[src/rtl/chacha_qr_host_if.sv]
// ---------------------------------------------------------------------------
// chacha_qr_host_if
//
// Purpose : groups the job handshake and the byte-wide peripheral bus of the
//           ChaCha quarter-round host into one bundle.
//
// Signals :
//   job input   in_valid, in_ready, in_state[127:0], in_steps[STEP_W-1:0]
//   job output  out_valid, out_ready, out_state[127:0]
//   status      busy
//   bus         bus_wdata[7:0], bus_rdata[7:0], bus_addr[3:0],
//               bus_wr_en, bus_qr_en, bus_er_sel
//
// Modports:
//   slave  - the host itself (accepts jobs, drives the peripheral bus)
//   master - the surroundings (issues jobs, consumes results, returns
//            peripheral read data)
// ---------------------------------------------------------------------------
interface chacha_qr_host_if #(
    parameter int STEP_W = 8
);
    logic              in_valid;
    logic              in_ready;
    logic [127:0]      in_state;
    logic [STEP_W-1:0] in_steps;
    logic              out_valid;
    logic              out_ready;
    logic [127:0]      out_state;
    logic              busy;
    logic [7:0]        bus_wdata;
    logic [7:0]        bus_rdata;
    logic [3:0]        bus_addr;
    logic              bus_wr_en;
    logic              bus_qr_en;
    logic              bus_er_sel;

    modport slave (
        input  in_valid, in_state, in_steps, out_ready, bus_rdata,
        output in_ready, out_valid, out_state, busy,
               bus_wdata, bus_addr, bus_wr_en, bus_qr_en, bus_er_sel
    );

    modport master (
        output in_valid, in_state, in_steps, out_ready, bus_rdata,
        input  in_ready, out_valid, out_state, busy,
               bus_wdata, bus_addr, bus_wr_en, bus_qr_en, bus_er_sel
    );
endinterface

[src/rtl/chacha_qr_host.sv]
// ---------------------------------------------------------------------------
// chacha_qr_host
//
// Purpose : host-side initiator for the byte-wide ChaCha quarter-round
//           peripheral. A job (128-bit state + step count) is written to the
//           peripheral byte by byte, the round-step strobe is pulsed the
//           requested number of times with alternating half-round select,
//           and the 16 result bytes are read back and presented on the
//           output handshake.
//
// Ports   :
//   clk    clock
//   rst_n  synchronous active-low reset (aborts any job, no result emitted)
//   hif    chacha_qr_host_if.slave: job in/out handshakes, busy, and the
//          peripheral bus (wdata, rdata, addr, wr_en, qr_en, er_sel)
//
// Parameters:
//   STEP_W    width of the step count (max 2**STEP_W-1 steps per job)
//   INIT_SEL  bus_er_sel value on the first step of every job
//
// Build option:
//   CHACHA_HOST_CLEAR_EN  when defined, 16 zero-writes scrub the peripheral
//                         registers after the read-back, before DONE.
//
// State a=[31:0], b=[63:32], c=[95:64], d=[127:96]; bus address [3:2] picks
// the word, [1:0] the byte lane, so byte index i lives at bits [8i+7:8i].
// Every output comes straight from a register.
// ---------------------------------------------------------------------------
module chacha_qr_host #(
    parameter int STEP_W   = 8,
    parameter bit INIT_SEL = 1'b0
) (
    input  logic                  clk,
    input  logic                  rst_n,
    chacha_qr_host_if.slave       hif
);

    typedef enum logic [2:0] {
        ST_IDLE,
        ST_LOAD,
        ST_RUN,
        ST_READ,
`ifdef CHACHA_HOST_CLEAR_EN
        ST_CLEAR,
`endif
        ST_DONE
    } state_t;

    // Everything that reaches a port, plus the FSM state and step counter.
    typedef struct packed {
        state_t            state;
        logic              in_ready;
        logic              busy;
        logic              out_valid;
        logic [127:0]      out_state;
        logic [STEP_W-1:0] cnt;
        logic [7:0]        wdata;
        logic [3:0]        addr;
        logic              wr_en;
        logic              qr_en;
        logic              er_sel;
    } regs_t;

    regs_t        r;
    regs_t        nx;
    logic [127:0] job_state;
    logic [3:0]   addr_inc;

    // NOTE: job_state is a pure data holding register; it is only ever read
    // after being loaded on job acceptance, so it carries no reset.
    always_ff @(posedge clk) begin
        if (r.in_ready && hif.in_valid) begin
            job_state <= hif.in_state;
        end
    end

    // NOTE: state registers update with non-blocking assignments so every
    // process samples the pre-edge values regardless of evaluation order.
    always_ff @(posedge clk) begin
        if (!rst_n) begin
            r          <= '0;
            r.state    <= ST_IDLE;
            r.in_ready <= 1'b1;
        end else begin
            r <= nx;
        end
    end

    // NOTE: every field of nx gets a value before the case statement, so no
    // path through the logic can leave a latch behind.
    always_comb begin
        nx       = r;
        nx.wr_en = 1'b0;
        nx.qr_en = 1'b0;
        nx.wdata = 8'h00;
        addr_inc = r.addr + 4'd1;

        case (r.state)
            ST_IDLE: begin
                if (hif.in_valid) begin
                    nx.state    = ST_LOAD;
                    nx.in_ready = 1'b0;
                    nx.busy     = 1'b1;
                    nx.cnt      = hif.in_steps;
                    nx.er_sel   = INIT_SEL;
                    nx.addr     = 4'd0;
                    nx.wr_en    = 1'b1;
                    nx.wdata    = hif.in_state[7:0];
                end
            end

            ST_LOAD: begin
                if (r.addr == 4'd15) begin
                    nx.addr = 4'd0;
                    if (r.cnt == '0) begin
                        nx.state = ST_READ;
                    end else begin
                        nx.state  = ST_RUN;
                        nx.qr_en  = 1'b1;
                        nx.er_sel = INIT_SEL;
                        nx.cnt    = r.cnt - STEP_W'(1);
                    end
                end else begin
                    nx.addr  = addr_inc;
                    nx.wr_en = 1'b1;
                    nx.wdata = job_state[{addr_inc, 3'b000} +: 8];
                end
            end

            // cnt holds the steps still to issue after the current one, so it
            // reaches zero on the last step and never wraps.
            ST_RUN: begin
                if (r.cnt == '0) begin
                    nx.state = ST_READ;
                end else begin
                    nx.qr_en  = 1'b1;
                    nx.er_sel = ~r.er_sel;
                    nx.cnt    = r.cnt - STEP_W'(1);
                end
            end

            ST_READ: begin
                nx.out_state[{r.addr, 3'b000} +: 8] = hif.bus_rdata;
                if (r.addr == 4'd15) begin
                    nx.addr = 4'd0;
`ifdef CHACHA_HOST_CLEAR_EN
                    nx.state = ST_CLEAR;
                    nx.wr_en = 1'b1;
`else
                    nx.state     = ST_DONE;
                    nx.out_valid = 1'b1;
`endif
                end else begin
                    nx.addr = addr_inc;
                end
            end

`ifdef CHACHA_HOST_CLEAR_EN
            // wdata stays at its zero default: scrub every peripheral byte.
            ST_CLEAR: begin
                if (r.addr == 4'd15) begin
                    nx.addr      = 4'd0;
                    nx.state     = ST_DONE;
                    nx.out_valid = 1'b1;
                end else begin
                    nx.addr  = addr_inc;
                    nx.wr_en = 1'b1;
                end
            end
`endif

            ST_DONE: begin
                if (hif.out_ready) begin
                    nx.state     = ST_IDLE;
                    nx.out_valid = 1'b0;
                    nx.in_ready  = 1'b1;
                    nx.busy      = 1'b0;
                end
            end

            default: begin
                nx.state     = ST_IDLE;
                nx.in_ready  = 1'b1;
                nx.busy      = 1'b0;
                nx.out_valid = 1'b0;
                nx.addr      = 4'd0;
            end
        endcase
    end

    assign hif.in_ready   = r.in_ready;
    assign hif.busy       = r.busy;
    assign hif.out_valid  = r.out_valid;
    assign hif.out_state  = r.out_state;
    assign hif.bus_wdata  = r.wdata;
    assign hif.bus_addr   = r.addr;
    assign hif.bus_wr_en  = r.wr_en;
    assign hif.bus_qr_en  = r.qr_en;
    assign hif.bus_er_sel = r.er_sel;

endmodule

[src/flat_wrapper.sv]
// flat-port wrapper written by rule: the top's interface ports become plain ports
module chacha_qr_host_flat 
#(
    parameter int STEP_W   = 8,
    parameter bit INIT_SEL = 1'b0
)
  (clk, rst_n, hif_in_valid, hif_in_state, hif_in_steps, hif_out_ready, hif_bus_rdata, hif_in_ready, hif_out_valid, hif_out_state, hif_busy, hif_bus_wdata, hif_bus_addr, hif_bus_wr_en, hif_bus_qr_en, hif_bus_er_sel);
  chacha_qr_host_if #(.STEP_W(STEP_W)) hif_i ();
  input  logic clk;
  input  logic rst_n;
  input wire logic [$bits(hif_i.in_valid)-1:0] hif_in_valid;
  input wire logic [$bits(hif_i.in_state)-1:0] hif_in_state;
  input wire logic [$bits(hif_i.in_steps)-1:0] hif_in_steps;
  input wire logic [$bits(hif_i.out_ready)-1:0] hif_out_ready;
  input wire logic [$bits(hif_i.bus_rdata)-1:0] hif_bus_rdata;
  output wire logic [$bits(hif_i.in_ready)-1:0] hif_in_ready;
  output wire logic [$bits(hif_i.out_valid)-1:0] hif_out_valid;
  output wire logic [$bits(hif_i.out_state)-1:0] hif_out_state;
  output wire logic [$bits(hif_i.busy)-1:0] hif_busy;
  output wire logic [$bits(hif_i.bus_wdata)-1:0] hif_bus_wdata;
  output wire logic [$bits(hif_i.bus_addr)-1:0] hif_bus_addr;
  output wire logic [$bits(hif_i.bus_wr_en)-1:0] hif_bus_wr_en;
  output wire logic [$bits(hif_i.bus_qr_en)-1:0] hif_bus_qr_en;
  output wire logic [$bits(hif_i.bus_er_sel)-1:0] hif_bus_er_sel;
  assign hif_i.in_valid = hif_in_valid;
  assign hif_i.in_state = hif_in_state;
  assign hif_i.in_steps = hif_in_steps;
  assign hif_i.out_ready = hif_out_ready;
  assign hif_i.bus_rdata = hif_bus_rdata;
  assign hif_in_ready = hif_i.in_ready;
  assign hif_out_valid = hif_i.out_valid;
  assign hif_out_state = hif_i.out_state;
  assign hif_busy = hif_i.busy;
  assign hif_bus_wdata = hif_i.bus_wdata;
  assign hif_bus_addr = hif_i.bus_addr;
  assign hif_bus_wr_en = hif_i.bus_wr_en;
  assign hif_bus_qr_en = hif_i.bus_qr_en;
  assign hif_bus_er_sel = hif_i.bus_er_sel;
  chacha_qr_host #(.STEP_W(STEP_W), .INIT_SEL(INIT_SEL)) u_core (.clk(clk), .rst_n(rst_n), .hif(hif_i));
endmodule
[config.mk]
export PLATFORM = asap7
export DESIGN_NAME = chacha_qr_host_flat
export DESIGN_NICKNAME = d
export VERILOG_FILES = /design/src/rtl/chacha_qr_host_if.sv /design/src/rtl/chacha_qr_host.sv /design/src/flat_wrapper.sv
export SDC_FILE = /design/constraint.sdc
export NUM_CORES = 1
export LEC_CHECK = 0
export BUFFER_PORTS_ARGS = -buffer_cell BUFx2_ASAP7_75t_R
export CORE_ASPECT_RATIO = 0.8
export CORE_MARGIN = 1
export CORE_UTILIZATION = 57
export CORNER = WC
export DETAILED_ROUTE_END_ITERATION = 6
export PLACE_DENSITY = 0.83
export SLEW_MARGIN = 20
export SYNTH_ARGS = -nofsm -noshare
export SYNTH_HDL_FRONTEND = slang
export SYNTH_SLANG_ARGS = --single-unit
export TNS_END_PERCENT = 5
[constraint.sdc]
# times in ps, capacitances in fF
create_clock -name clk -period 590 [get_ports clk]
set_input_delay 118 -clock clk [delete_from_list [all_inputs] [get_ports clk]]
set_output_delay 118 -clock clk [all_outputs]
set_load 1 [all_outputs]
[asap7_excerpts/config.mk]
# Some lines of asap7/config.mk
# The design's config.mk overrides what is set with ?=.
export DONT_USE_CELLS          = *x1p*_ASAP7* *xp*_ASAP7*
export DONT_USE_CELLS          += SDF* ICG*
export PLACE_DENSITY ?= 0.60
export MIN_ROUTING_LAYER       ?= M2
export MIN_CLK_ROUTING_LAYER   ?= M4
export MAX_ROUTING_LAYER       ?= M7
[asap7_excerpts/tech.lef]
# Some lines of asap7/lef/asap7_tech_1x_201209.lef
LAYER M2
  TYPE ROUTING ;
  DIRECTION HORIZONTAL ;
  WIDTH 0.018 ;
  PITCH 0.045 0.036 ;
END M2
LAYER M3
  TYPE ROUTING ;
  DIRECTION VERTICAL ;
  PITCH 0.036 ;
  WIDTH 0.018 ;
END M3
LAYER M4
  TYPE ROUTING ;
  DIRECTION HORIZONTAL ;
  PITCH 0.048 ;
  WIDTH 0.024 ;
END M4
LAYER M5
  TYPE ROUTING ;
  DIRECTION VERTICAL ;
  PITCH 0.048 ;
  WIDTH 0.024 ;
END M5
LAYER M6
  TYPE ROUTING ;
  DIRECTION HORIZONTAL ;
  PITCH 0.064 ;
  WIDTH 0.032 ;
END M6
LAYER M7
  TYPE ROUTING ;
  DIRECTION VERTICAL ;
  PITCH 0.064 ;
  WIDTH 0.032 ;
  TYPE ROUTING ;
  DIRECTION VERTICAL ;
END M7
# Some lines of asap7/lef/asap7sc7p5t_28_R_1x_220121a.lef
SITE asap7sc7p5t
  CLASS CORE ;
  SIZE 0.054 BY 0.270 ;
END asap7sc7p5t
[asap7_excerpts/setRC.tcl]
# Some lines of asap7/setRC.tcl
# Resistance in kohm and capacitance in fF, per um of wire. Final timing uses extracted values instead.
set_layer_rc -layer M2 -resistance 4.62311E-02 -capacitance 1.84542E-01
set_layer_rc -layer M3 -resistance 3.63251E-02 -capacitance 1.53955E-01
set_layer_rc -layer M4 -resistance 2.03083E-02 -capacitance 1.89434E-01
set_layer_rc -layer M5 -resistance 1.93005E-02 -capacitance 1.71593E-01
set_layer_rc -layer M6 -resistance 1.18619E-02 -capacitance 1.76146E-01
set_layer_rc -layer M7 -resistance 1.25311E-02 -capacitance 1.47030E-01
set_wire_rc -signal -resistance 3.23151E-02 -capacitance 1.73323E-01
set_wire_rc -clock -resistance 5.13971E-02 -capacitance 1.44549E-01
[asap7_excerpts/cells.lib]
/* An excerpt, not the whole library; the values are those that the flow read. Cells: for some kinds
   of gate, the type with the most total area after synthesis of the first run. Some cells of the
   worst setup path after synthesis of the first run are included. Some of that path's arcs have
   their delay table, with only the index points near the path's slews and loads. Where several
   tables fit an arc's edges, the slowest sets its delay; tables that set no delay on this path are
   left out. Units and nominal conditions, the same in each file, are given once. Everything else is
   left out. */
/* asap7/lib/NLDM/asap7sc7p5t_INVBUF_RVT_SS_nldm_220122.lib.gz */
library (asap7sc7p5t_INVBUF_RVT_SS_nldm_211120) {
  delay_model : table_lookup;
  capacitive_load_unit (1,ff);
  leakage_power_unit : "1pW";
  time_unit : "1ps";
  voltage_unit : "1V";
  nom_temperature : 100;
  nom_voltage : 0.63;
  operating_conditions (PVT_0P63V_100C) {
    process : 1;
    temperature : 100;
    voltage : 0.63;
  }
  lu_table_template (delay_template_7x7_x1) {
    variable_1 : input_net_transition;
    variable_2 : total_output_net_capacitance;
  }
  cell (BUFx2_ASAP7_75t_R) {
    area : 0.0729;
    leakage_power () {
      value : 1885.9;
    }
    pin (Y) {
      direction : output;
      function : "A";
    }
    pin (A) {
      direction : input;
      capacitance : 0.5065;
    }
  }
  cell (BUFx3_ASAP7_75t_R) {
    area : 0.08748;
    pin (Y) {
      direction : output;
      function : "A";
      timing () {
        related_pin : "A";
        timing_sense : positive_unate;
        timing_type : combinational;
        cell_rise (delay_template_7x7_x1) {
          index_1 ("10, 20, 40");
          index_2 ("1.44, 2.88, 5.76");
          values ( \
            "23.3848, 27.1437, 33.8478", \
            "27.1431, 30.8771, 37.5719", \
            "33.8486, 37.6256, 44.2903" \
          );
        }
      }
    }
    pin (A) {
      direction : input;
      capacitance : 0.587707;
    }
  }
}
/* asap7/lib/NLDM/asap7sc7p5t_OA_RVT_SS_nldm_211120.lib.gz */
library (asap7sc7p5t_OA_RVT_SS_nldm_211120) {
  lu_table_template (delay_template_7x7_x1) {
    variable_1 : input_net_transition;
    variable_2 : total_output_net_capacitance;
  }
  cell (OA211x2_ASAP7_75t_R) {
    area : 0.11664;
    leakage_power () {
      value : 2244.72;
    }
    pin (Y) {
      direction : output;
      function : "(A1 * B * C) + (A2 * B * C)";
      timing () {
        related_pin : "B";
        timing_sense : positive_unate;
        timing_type : combinational;
        when : "(A1 * !A2 * C)";
        cell_rise (delay_template_7x7_x1) {
          index_1 ("20, 40, 80");
          index_2 ("1.44, 2.88, 5.76");
          values ( \
            "42.9015, 49.4173, 60.3467", \
            "48.0849, 54.5806, 65.5004", \
            "56.939, 63.5229, 74.5486" \
          );
        }
      }
    }
    pin (A1) {
      direction : input;
      capacitance : 0.452518;
    }
    pin (A2) {
      direction : input;
      capacitance : 0.481403;
    }
    pin (B) {
      direction : input;
      capacitance : 0.364942;
    }
    pin (C) {
      direction : input;
      capacitance : 0.375156;
    }
  }
}
/* asap7/lib/NLDM/asap7sc7p5t_SEQ_RVT_SS_nldm_220123.lib */
library (asap7sc7p5t_SEQ_RVT_SS_nldm_220123) {
  lu_table_template (delay_template_7x7) {
    variable_1 : input_net_transition;
    variable_2 : total_output_net_capacitance;
  }
  cell (DFFHQNx1_ASAP7_75t_R) {
    area : 0.2916;
    leakage_power () {
      value : 3148.24;
    }
    pin (QN) {
      direction : output;
      function : "IQN";
      timing () {
        related_pin : "CLK";
        timing_sense : non_unate;
        timing_type : rising_edge;
        cell_rise (delay_template_7x7) {
          index_1 ("5, 10");
          index_2 ("2.88, 5.76");
          values ( \
            "89.0468, 110.158", \
            "90.8545, 111.962" \
          );
        }
      }
    }
    pin (CLK) {
      direction : input;
      capacitance : 0.446638;
    }
    pin (D) {
      direction : input;
      capacitance : 0.524726;
    }
    ff (IQN,IQNN) {
      clocked_on : "CLK";
      next_state : "!D";
    }
  }
}
/* asap7/lib/NLDM/asap7sc7p5t_SIMPLE_RVT_SS_nldm_211120.lib.gz */
library (asap7sc7p5t_SIMPLE_RVT_SS_nldm_211120) {
  lu_table_template (delay_template_7x7_x1) {
    variable_1 : input_net_transition;
    variable_2 : total_output_net_capacitance;
  }
  cell (NAND2x1_ASAP7_75t_R) {
    area : 0.08748;
    pin (Y) {
      direction : output;
      function : "(!A) + (!B)";
      timing () {
        related_pin : "B";
        timing_sense : negative_unate;
        timing_type : combinational;
        cell_rise (delay_template_7x7_x1) {
          index_1 ("20, 40");
          index_2 ("0.72, 1.44, 2.88");
          values ( \
            "17.548, 22.3197, 31.8669", \
            "23.1055, 29.3877, 39.2225" \
          );
        }
      }
    }
    pin (A) {
      direction : input;
      capacitance : 0.924899;
    }
    pin (B) {
      direction : input;
      capacitance : 0.924444;
    }
  }
  cell (OR4x2_ASAP7_75t_R) {
    area : 0.11664;
    pin (Y) {
      direction : output;
      function : "(A) + (B) + (C) + (D)";
      timing () {
        related_pin : "D";
        timing_sense : positive_unate;
        timing_type : combinational;
        cell_fall (delay_template_7x7_x1) {
          index_1 ("20, 40, 80, 160");
          index_2 ("1.44, 2.88");
          values ( \
            "73.4772, 80.8113", \
            "76.6052, 83.9316", \
            "82.3761, 89.707", \
            "90.5438, 98.1968" \
          );
        }
      }
    }
    pin (A) {
      direction : input;
      capacitance : 0.552405;
    }
    pin (B) {
      direction : input;
      capacitance : 0.507768;
    }
    pin (C) {
      direction : input;
      capacitance : 0.505396;
    }
    pin (D) {
      direction : input;
      capacitance : 0.523285;
    }
  }
}
; ---- Word-level counts from Yosys, hierarchy flattened
; Index checks and enable logic that the tools add are counted.
[word_totals]
register_bits = 285
[op_classes]
addsub = 3
n_eq_ne = 12
n_shift = 3
muxes = 27
bitwise_logic = 4
n_reduce_logical = 14
[op_table]
columns = cell, count
row1 = 128-bit bitwise mux, 1
row2 = 8-bit by 9-bit variable shift with 128-bit output (first input constant), 1
row3 = 128-bit by 8-bit variable part select with 8-bit output, 1
row4 = 8-bit by 9-bit variable part select with 128-bit output, 1
row5 = 8-bit 2-to-1 mux, 3
row6 = 8-bit one-hot mux with 3 select lines, 1
row7 = 21-bit 2-to-1 mux, 1
row8 = 8-bit one-hot mux with 2 select lines, 1
row9 = 3-bit one-hot mux with 5 select lines, 1
row10 = 4-bit one-hot mux with 3 select lines, 1
row11 = 5-bit AND reduction, 2
row12 = 3-bit 2-to-1 mux, 3
row13 = 7-bit negation with 9-bit output, 1
row14 = 3-bit AND reduction, 3
row15 = 8-bit zero test, 1
row16 = 2-bit != test (second input constant), 4
row17 = 8-bit by 1-bit subtractor with 8-bit output (second input constant), 1
row18 = 3-bit by 2-bit equality test with 1-bit output (second input constant), 2
row19 = 2-bit 2-to-1 mux, 3
row20 = 6-bit 2-to-1 mux, 1
row21 = 2-bit by 1-bit != test with 1-bit output (second input constant), 3
row22 = 1-bit one-hot mux with 3 select lines, 2
row23 = 2-bit one-hot mux with 3 select lines, 1
row24 = 3-bit OR reduction, 2
row25 = 14 further kinds, 22

; ---- Longest topological paths before layout
; Gate-level depths: netlist of the first run.
[depth]
depth_word = 4
depth_mapped = 9

; ---- Least setup slack after synthesis of the first run
; No wires, ideal clock.
[synth_timing]
path_kind = register -> register
from = reg u_core.r[156] (netlist bit)
to = reg u_core.r, in the netlist u_core.hif.out_state[119]
setup_ps = 27.3
arrival_time_ps = 444.7
path_slack_ps = 118.0
path_stages_with_launch = 9
n_path_buf = 3
period_less_slack_ps = 472.0
path_cell_list = DFFHQNx1 -> INVx1 -> OR4x1 -> OR4x2 -> BUFx3 -> BUFx4f -> NAND2x1 -> OA211x2 -> BUFx3
[synth_via]
elab_chain_len = 1
[synth_lines]
columns = item, line
row1 = start: declaration, chacha_qr_host.sv:64  ; regs_t r;
row2 = start signal: assignment, chacha_qr_host.sv:85  ; r <= nx;
row3 = 3-bit by 2-bit equality test with 1-bit output, chacha_qr_host.sv:98  ; case (r.state)
; No other way between the ends.
; A chain may end at the register's enable or synchronous reset.

; ---- Worst setup path in the final report of the first run
[layout_timing]
from = reg u_core.r, in the netlist u_core.hif.bus_addr[1]
to = out hif_bus_addr[1]
[layout_rtl]
columns = item, line
row1 = end: declaration, flat_wrapper.sv:21  ; output wire logic [$bits(hif_i.bus_addr)-1:0] hif_bus_addr;
; No word-level cell between the ends.

; ---- Use of the excerpt's cells after synthesis of the first run
[synth_cell_usage]
columns = lib_cell, count, area_um2
row1 = DFFHQNx1, 285, 83.106
row2 = BUFx2, 314, 22.891
row3 = OA211x2, 173, 20.179
row4 = NAND2x1, 171, 14.959
row5 = BUFx3, 43, 3.762
row6 = OR4x2, 3, 0.350
row7 = types not in the excerpt (30), 736, 57.649
row8 = total, 1725, 202.895

; ---- Cell delays on the worst setup path before layout of the first run
; No wires, ideal clock.
[synth_launch]
path_kind = register -> register
launch_clk_at_ps = 0.0
[synth_arcs]
columns = lib_cell, pins, edge_in_out, input_slew_ps, fanout, load_fF, cell_delay_ps
row1 = DFFHQNx1, CLK->QN, rise->rise, 0.0, 5, 3.19, 89.5
row2 = INVx1, A->Y, rise->fall, 63.0, 6, 3.11, 40.1
row3 = OR4x1, B->Y, fall->fall, 44.5, 7, 3.59, 81.7
row4 = OR4x2, D->Y, fall->fall, 51.0, 1, 0.59, 73.8
row5 = BUFx3, A->Y, fall->fall, 23.1, 7, 6.49, 41.5
row6 = BUFx4f, A->Y, fall->fall, 28.8, 10, 5.71, 39.0
row7 = NAND2x1, B->Y, fall->rise, 21.7, 1, 0.36, 15.6
row8 = OA211x2, B->Y, rise->rise, 23.3, 1, 0.59, 39.9
row9 = BUFx3, A->Y, rise->rise, 16.7, 1, 0.52, 23.5
[synth_path_end]
arrival_time_ps = 444.7
required_time_ps = 562.7
path_slack_ps = 118.0

==> impl_results.md, run 1 <==
* Run status: complete, no violations
* Sequential-to-total area share from yosys stat at 41.0%
* FILL cells at 1796
* DR WL M3 at 1900 um
* Endpoints failing setup at 0
* Largest net degree at the start of global routing at 74
* HP Class: input pin to register
* Initial DRC count at 546
* Maximum vdd drop at 3430 uV
* Clk Latency, worst-skew pair at 139 ps
* CTS sink count at 285
* Crit path buf inv count at 2
* Sum of negative setup slack at 0 ps
* Starting density of the core at 57.6%
* Total CTS buffers at 35
* Cell count after synthesis at 1725
* Ratio of final minimum period to clock period at 92.8%
* WP data arrival at 430 ps
* Crit path max-delay cell type: DFFHQNx2
* Power Density at 6310 nW/um^2
* Worst-path maximum fanout at 38
* Drt drc at 0
* #FFs+latches synth at 285
* Total GRT Usage at 11.5%
* Endpoint class of the critical path: output port
* Clock-pin slew on the worst setup and hold paths at 24 ps
* Vias/cell at 7.38
* Root Driver: BUFx4
* CP max stage delay at 137 ps
* Global route overflow at 0
* Crit Path Class: register to output port
* Min Clock Period, post-route at 548 ps
* Ys async rst share at 0%
* RSZ-0062 raised after global routing: false
* Vert. Die Dim at 18.9 um
* Worst EP required at 472 ps
* M2 WL at 1680 um
* Share of post-route cells with drive strength above 1 at 37.2%
* Port bufs at 293
* Top_reg_cell synth: DFFHQNx1
* Top cell type's share of synthesized area at 41.0%
* Cell family with most CP delay: buffers and inverters
* Area leader, netlist: DFFHQNx1
* # H-tree levels at 2
* Post-DP HPWL at 3120 um
* Detailed Routing Iterations Pass 1 at 4
* Die area at 436 um^2
* Fin. Hold Viols at 0
* Net count after synthesis at 1873
* Net count, final at 1860
* Die extent in x at 23.1 um
* Row Count at 62
* Leak Pwr at 2.82 uW
* Clk_skew at 10.5 ps
* Via count at 13700
* WL/cell at 2.31 um
* Fmax at 1830 MHz
* Final wirelength at 4290 um
* Max-Cap Viols at 0
* First-pass GRT wire length at 6550 um
* ANT nets after route at 0
* Slew at the pin closest to its max-slew limit at 222 ps
* Avg Cell Area, Syn at 0.118 um^2
* Mapped Area at 203 um^2
* Vias in the first global route at 12600
* Yosys cell types at 36
* Clk buf depth at 3
* Max-slew headroom at 30.5%
* Core area at 353 um^2
* Routability Congestion at 0.563
* Startpoint Class: register
* Hold WS at 11.6 ps
* CP cell instances: INVx3 > BUFx2
* Total chip power at 1330 uW
* Num ports at 294
* M4 WL at 477 um
* Yosys warning count at 1
* CTS tree: built
* Diode count at 0
* Final-report max-slew violation count at 0
* Top layer in use: M6
* Area growth syn-to-layout at 3.74%
* Largest cells by area after synthesis: DFFHQNx1 (41%), BUFx2 (11%), OA211x2 (9.9%)
[cells in the mapped netlist, types with 2 or more instances]
library cell and number:
OA211x2 173, AO33x2 8, OAI21x1 3, OA21x2 23, BUFx3 43, AO21x1 155
NAND2x1 171, BUFx6f 3, AND3x1 38, BUFx4f 4, AOI21x1 5, BUFx2 314
OR4x2 3, NOR3x1 2, DFFHQNx1 285, AO32x1 5, OR2x2 14, OR4x1 6
AND2x2 35, OAI22x1 2, INVx1 222, NOR2x1 144, OR5x1 3, AND4x1 9
OR3x1 38, XNOR2x2 5, AND5x1 3
[where the power goes]
part,internal (uW),leakage [uW],total (uW),switching [uW]
clock,187,0.141,344,157
sequential,563,0.788,618,53.4
combinational,182,1.89,366,182
total,933,2.82,1330,392
[logic make-up after synthesis]
group	synth area share [%]
buffers and inverters	18.4
and+or+nand+nor	20.6
AOI/OAI and AO/OA	19.6
DFF	41.0
xor gates and xnor gates	0.474
[state kept, by name, indices dropped and copies added (netlist names)]
register,count
u_core.hif.bus_addr,4
u_core.hif.bus_er_sel,1
u_core.hif.bus_qr_en,1
u_core.hif.bus_wdata,8
u_core.hif.bus_wr_en,1
u_core.hif.busy,1
u_core.hif.in_ready,1
u_core.hif.out_state,128
u_core.hif.out_valid,1
u_core.job_state,128
u_core.r,11
[metrics by stage]
stage / worst slack [ps] / area (um^2) / instances / util (%)
CTS: 7.68 / 210 / 1859 / 59.7
global route: 22.1 / 210 / 1859 / 59.7
floorplan: 118 / 203 / 1725 / -
finish: 42.2 / 210 / 1859 / 59.7
global placement: 86.8 / 202 / 1799 / 57.4
detailed placement: 82.5 / 202 / 1799 / 57.4
[path summary, 6_finish.rpt]
check / from / endpoint / slack [ps] / cells past startpoint
max reg2reg: u_core.hif.bus_addr[0] / u_core.hif.bus_wdata[3] / 65 / 7
max: u_core.hif.bus_addr[1] / hif_bus_addr[1] / 42 / 2
min reg2reg: u_core.r[17] / u_core.r[17] / 104 / 1
min: hif_in_state[102] / u_core.job_state[102] / 12 / 2
[routing by layer]
layer | vias up | global-route usage (%)
M3 | 954 | 21.0
M4 | 255 | 3.70
M7 | - | 0
M5 | 2 | 4.09
M2 | 7185 | 27.9
M1 | 5315 | -
M6 | 0 | 0
[cells in the final DEF (no fill, tap or decap), drive strengths merged]
cell,netlist,routed
AO33,8,8
AO221,1,1
XNOR2,5,5
NOR3,2,2
OAI21,3,3
OAI22,2,2
AND3,38,38
OR5,4,4
AOI211,1,1
AND2,35,35
XOR2,1,1
INV,223,226
AOI221,1,1
OA33,1,1
AOI21,5,5
OR4,9,9
AND4,10,10
NOR2,144,144
AO21,155,155
OA21,23,23
AND5,3,3
OR2,15,15
OR3,38,38
BUF,364,371
OA211,173,173
NAND2,171,171
DFFHQN,285,285
AO32,5,5
[area by class of cell]
type / instances / area, um^2 / share of cell area (%)
Sequential cell: 285 / 83.1 / 39.5
Clock buffer: 57 / 7.80 / 3.71
Inverter: 223 / 9.80 / 4.66
Timing Repair Buffer: 314 / 23.4 / 11.1
Multi-Input combinational cell: 853 / 82.5 / 39.2
Clock inverter: 3 / 0.219 / 0.104
Tap cell: 124 / 3.62 / 1.72
[worst register-to-register path, stage by stage, from the launching register on]
cell	delay [ps]
DFFHQNx3	127
BUFx6f	67
BUFx3	83
NAND2x1	29
OA211x2	56
OR3x1	54
AO33x2	64
AO21x1	34
[repair_timing]
item,CTS,global route
resized for setup,0,1
setup endpoints to repair,0,1
hold buffers,0,0
setup buffers,0,0
Power figures use the tool's default switching activity.
==> inputs of run 2 (changes only) <==
- MAX_ROUTING_LAYER: default -> M5
==> run 2 against run 1 <==
Critical path depth unchanged. Die area did not move. Routed wire length about the same. Final area rose by 1.2%. Critical path type unchanged.
==> impl_results.md, run 2 (synthesis results as in run 1) <==
* Post-route insts no fill at 1887
* Global route overflow at 0
* Max-slew headroom at 24.6%
* Max-Cap Viols at 0
* RSZ-0062 raised after global routing: false
* CP cell instances: INVx3 > BUFx2
* Final wirelength at 4290 um
* Total GRT Usage at 14.9%
* Clock-pin slew on the worst setup and hold paths at 23 ps
* Clk Latency, worst-skew pair at 139 ps
* Root Driver: BUFx4
* Final-report max-slew violation count at 0
* CP max stage delay at 137 ps
* Port bufs at 293
* WP data arrival at 431 ps
* Die extent in x at 23.1 um
* Flop2flop setup slack at 66 ps
* Post-CTS Setup Inserts at 0
* Crit path max-delay cell type: DFFHQNx2
* FILL cells at 1794
* Largest net degree at the start of global routing at 74
* Area growth syn-to-layout at 5.02%
* First-pass GRT wire length at 6500 um
* Instance count on the critical path at 2
* Hold WS at 11.3 ps
* Most frequent cells in the layout: BUFx2 (337), DFFHQNx1 (283), INVx1 (221), OA211x2 (173), NAND2x1 (171)
* Endpoints failing setup at 0
* Cell family with most CP delay: buffers and inverters
* Initial DRC count at 397
* Post-DP HPWL at 3090 um
* Worst-path maximum fanout at 38
* Vias in the first global route at 12500
* CTS tree: built
* Leak Pwr at 2.86 uW
* # H-tree levels at 2
* M4 WL at 496 um
* Sum of negative setup slack at 0 ps
* Fmax at 1820 MHz
* Core area at 353 um^2
* Routability Congestion at 0.628
* Maximum vdd drop at 3600 uV
* Worst EP required at 472 ps
* Drt drc at 0
* Share of post-route cells with drive strength above 1 at 38.2%
* Path depth of the worst reg2reg path at 7
* Endpoint class of the critical path: output port
* Net count, final at 1888
* CTS sink count at 285
* Total chip power at 1350 uW
* Num ports at 294
* WL/cell at 2.27 um
* Row Count at 62
* Die area at 436 um^2
* Detailed Routing Iterations Pass 1 at 6
* Clk_skew at 12.6 ps
* Ratio of final minimum period to clock period at 93.1%
* Fin. Hold Viols at 0
* Vert. Die Dim at 18.9 um
* HP Class: input pin to register
* Vias/cell at 7.21
* DR WL M3 at 1860 um
* Hold path depth at 2
* Clk buf depth at 3
* Inst Count DP at 1799
* Crit Path Class: register to output port
* Commonest non-fill, non-tap cell in the layout: BUFx2
* M2 WL at 1670 um
* Slew at the pin closest to its max-slew limit at 241 ps
* Min Clock Period, post-route at 549 ps
* Diode count at 0
* Via count at 13600
* Crit path buf inv count at 2
* ANT nets after route at 0
* Total CTS buffers at 35
* Run status: complete, no violations
* Starting density of the core at 57.6%
* Power Density at 6330 nW/um^2
* Startpoint Class: register
## run 2: metal layers
| metal | vias to the layer above | part of all wire, % | GRT usage [%] |
|---|---|---|---|
| M7 | - | 0 | - |
| M6 | 0 | 0 | - |
| M5 | 0 | 6.0 | 4.62 |
| M4 | 256 | 12 | 3.92 |
| M3 | 913 | 43 | 20.0 |
| M2 | 7066 | 39 | 28.1 |
| M1 | 5371 | - | - |
## run 2: power breakdown
group          internal [uW]  switching (uW)
Clock                    203             159
Sequential               563            53.7
Combinational            184             182
Total                    950             395
## run 2: area by class of cell
type,instances,area [um^2],share of cell area (%)
well taps,124,3.62,1.70
flip-flops and latches,285,83.1,39.0
inverters,223,9.80,4.60
clock buffers,56,8.25,3.87
multi-input cells,853,82.5,38.7
clock inverters,4,0.321,0.151
repair buffers,342,25.5,12.0
## run 2: worst paths after layout
path                                from                      end
setup reg to reg  u_core.hif.bus_addr[0]  u_core.hif.bus_wdata[7]
hold / removal         hif_in_state[127]    u_core.job_state[127]
setup / recovery  u_core.hif.bus_addr[1]          hif_bus_addr[1]
hold reg to reg             u_core.r[17]             u_core.r[17]
## run 2: timing repair
item / CTS / global route
hold endpoints to repair: 0 / 28
hold buffers: 0 / 28
resized for setup: 0 / 1
endpoints found under the setup margin: 0 / 1
## run 2: per-stage QoR
step	worst slack [ps]	area (um^2)	utilization, %
2_1_floorplan	118	203	-
3_3_place_gp	88.7	202	57.4
3_5_place_dp	84.0	202	57.4
4_1_cts	8.25	211	59.9
5_1_grt	18.8	213	60.4
6_report	40.9	213	60.4
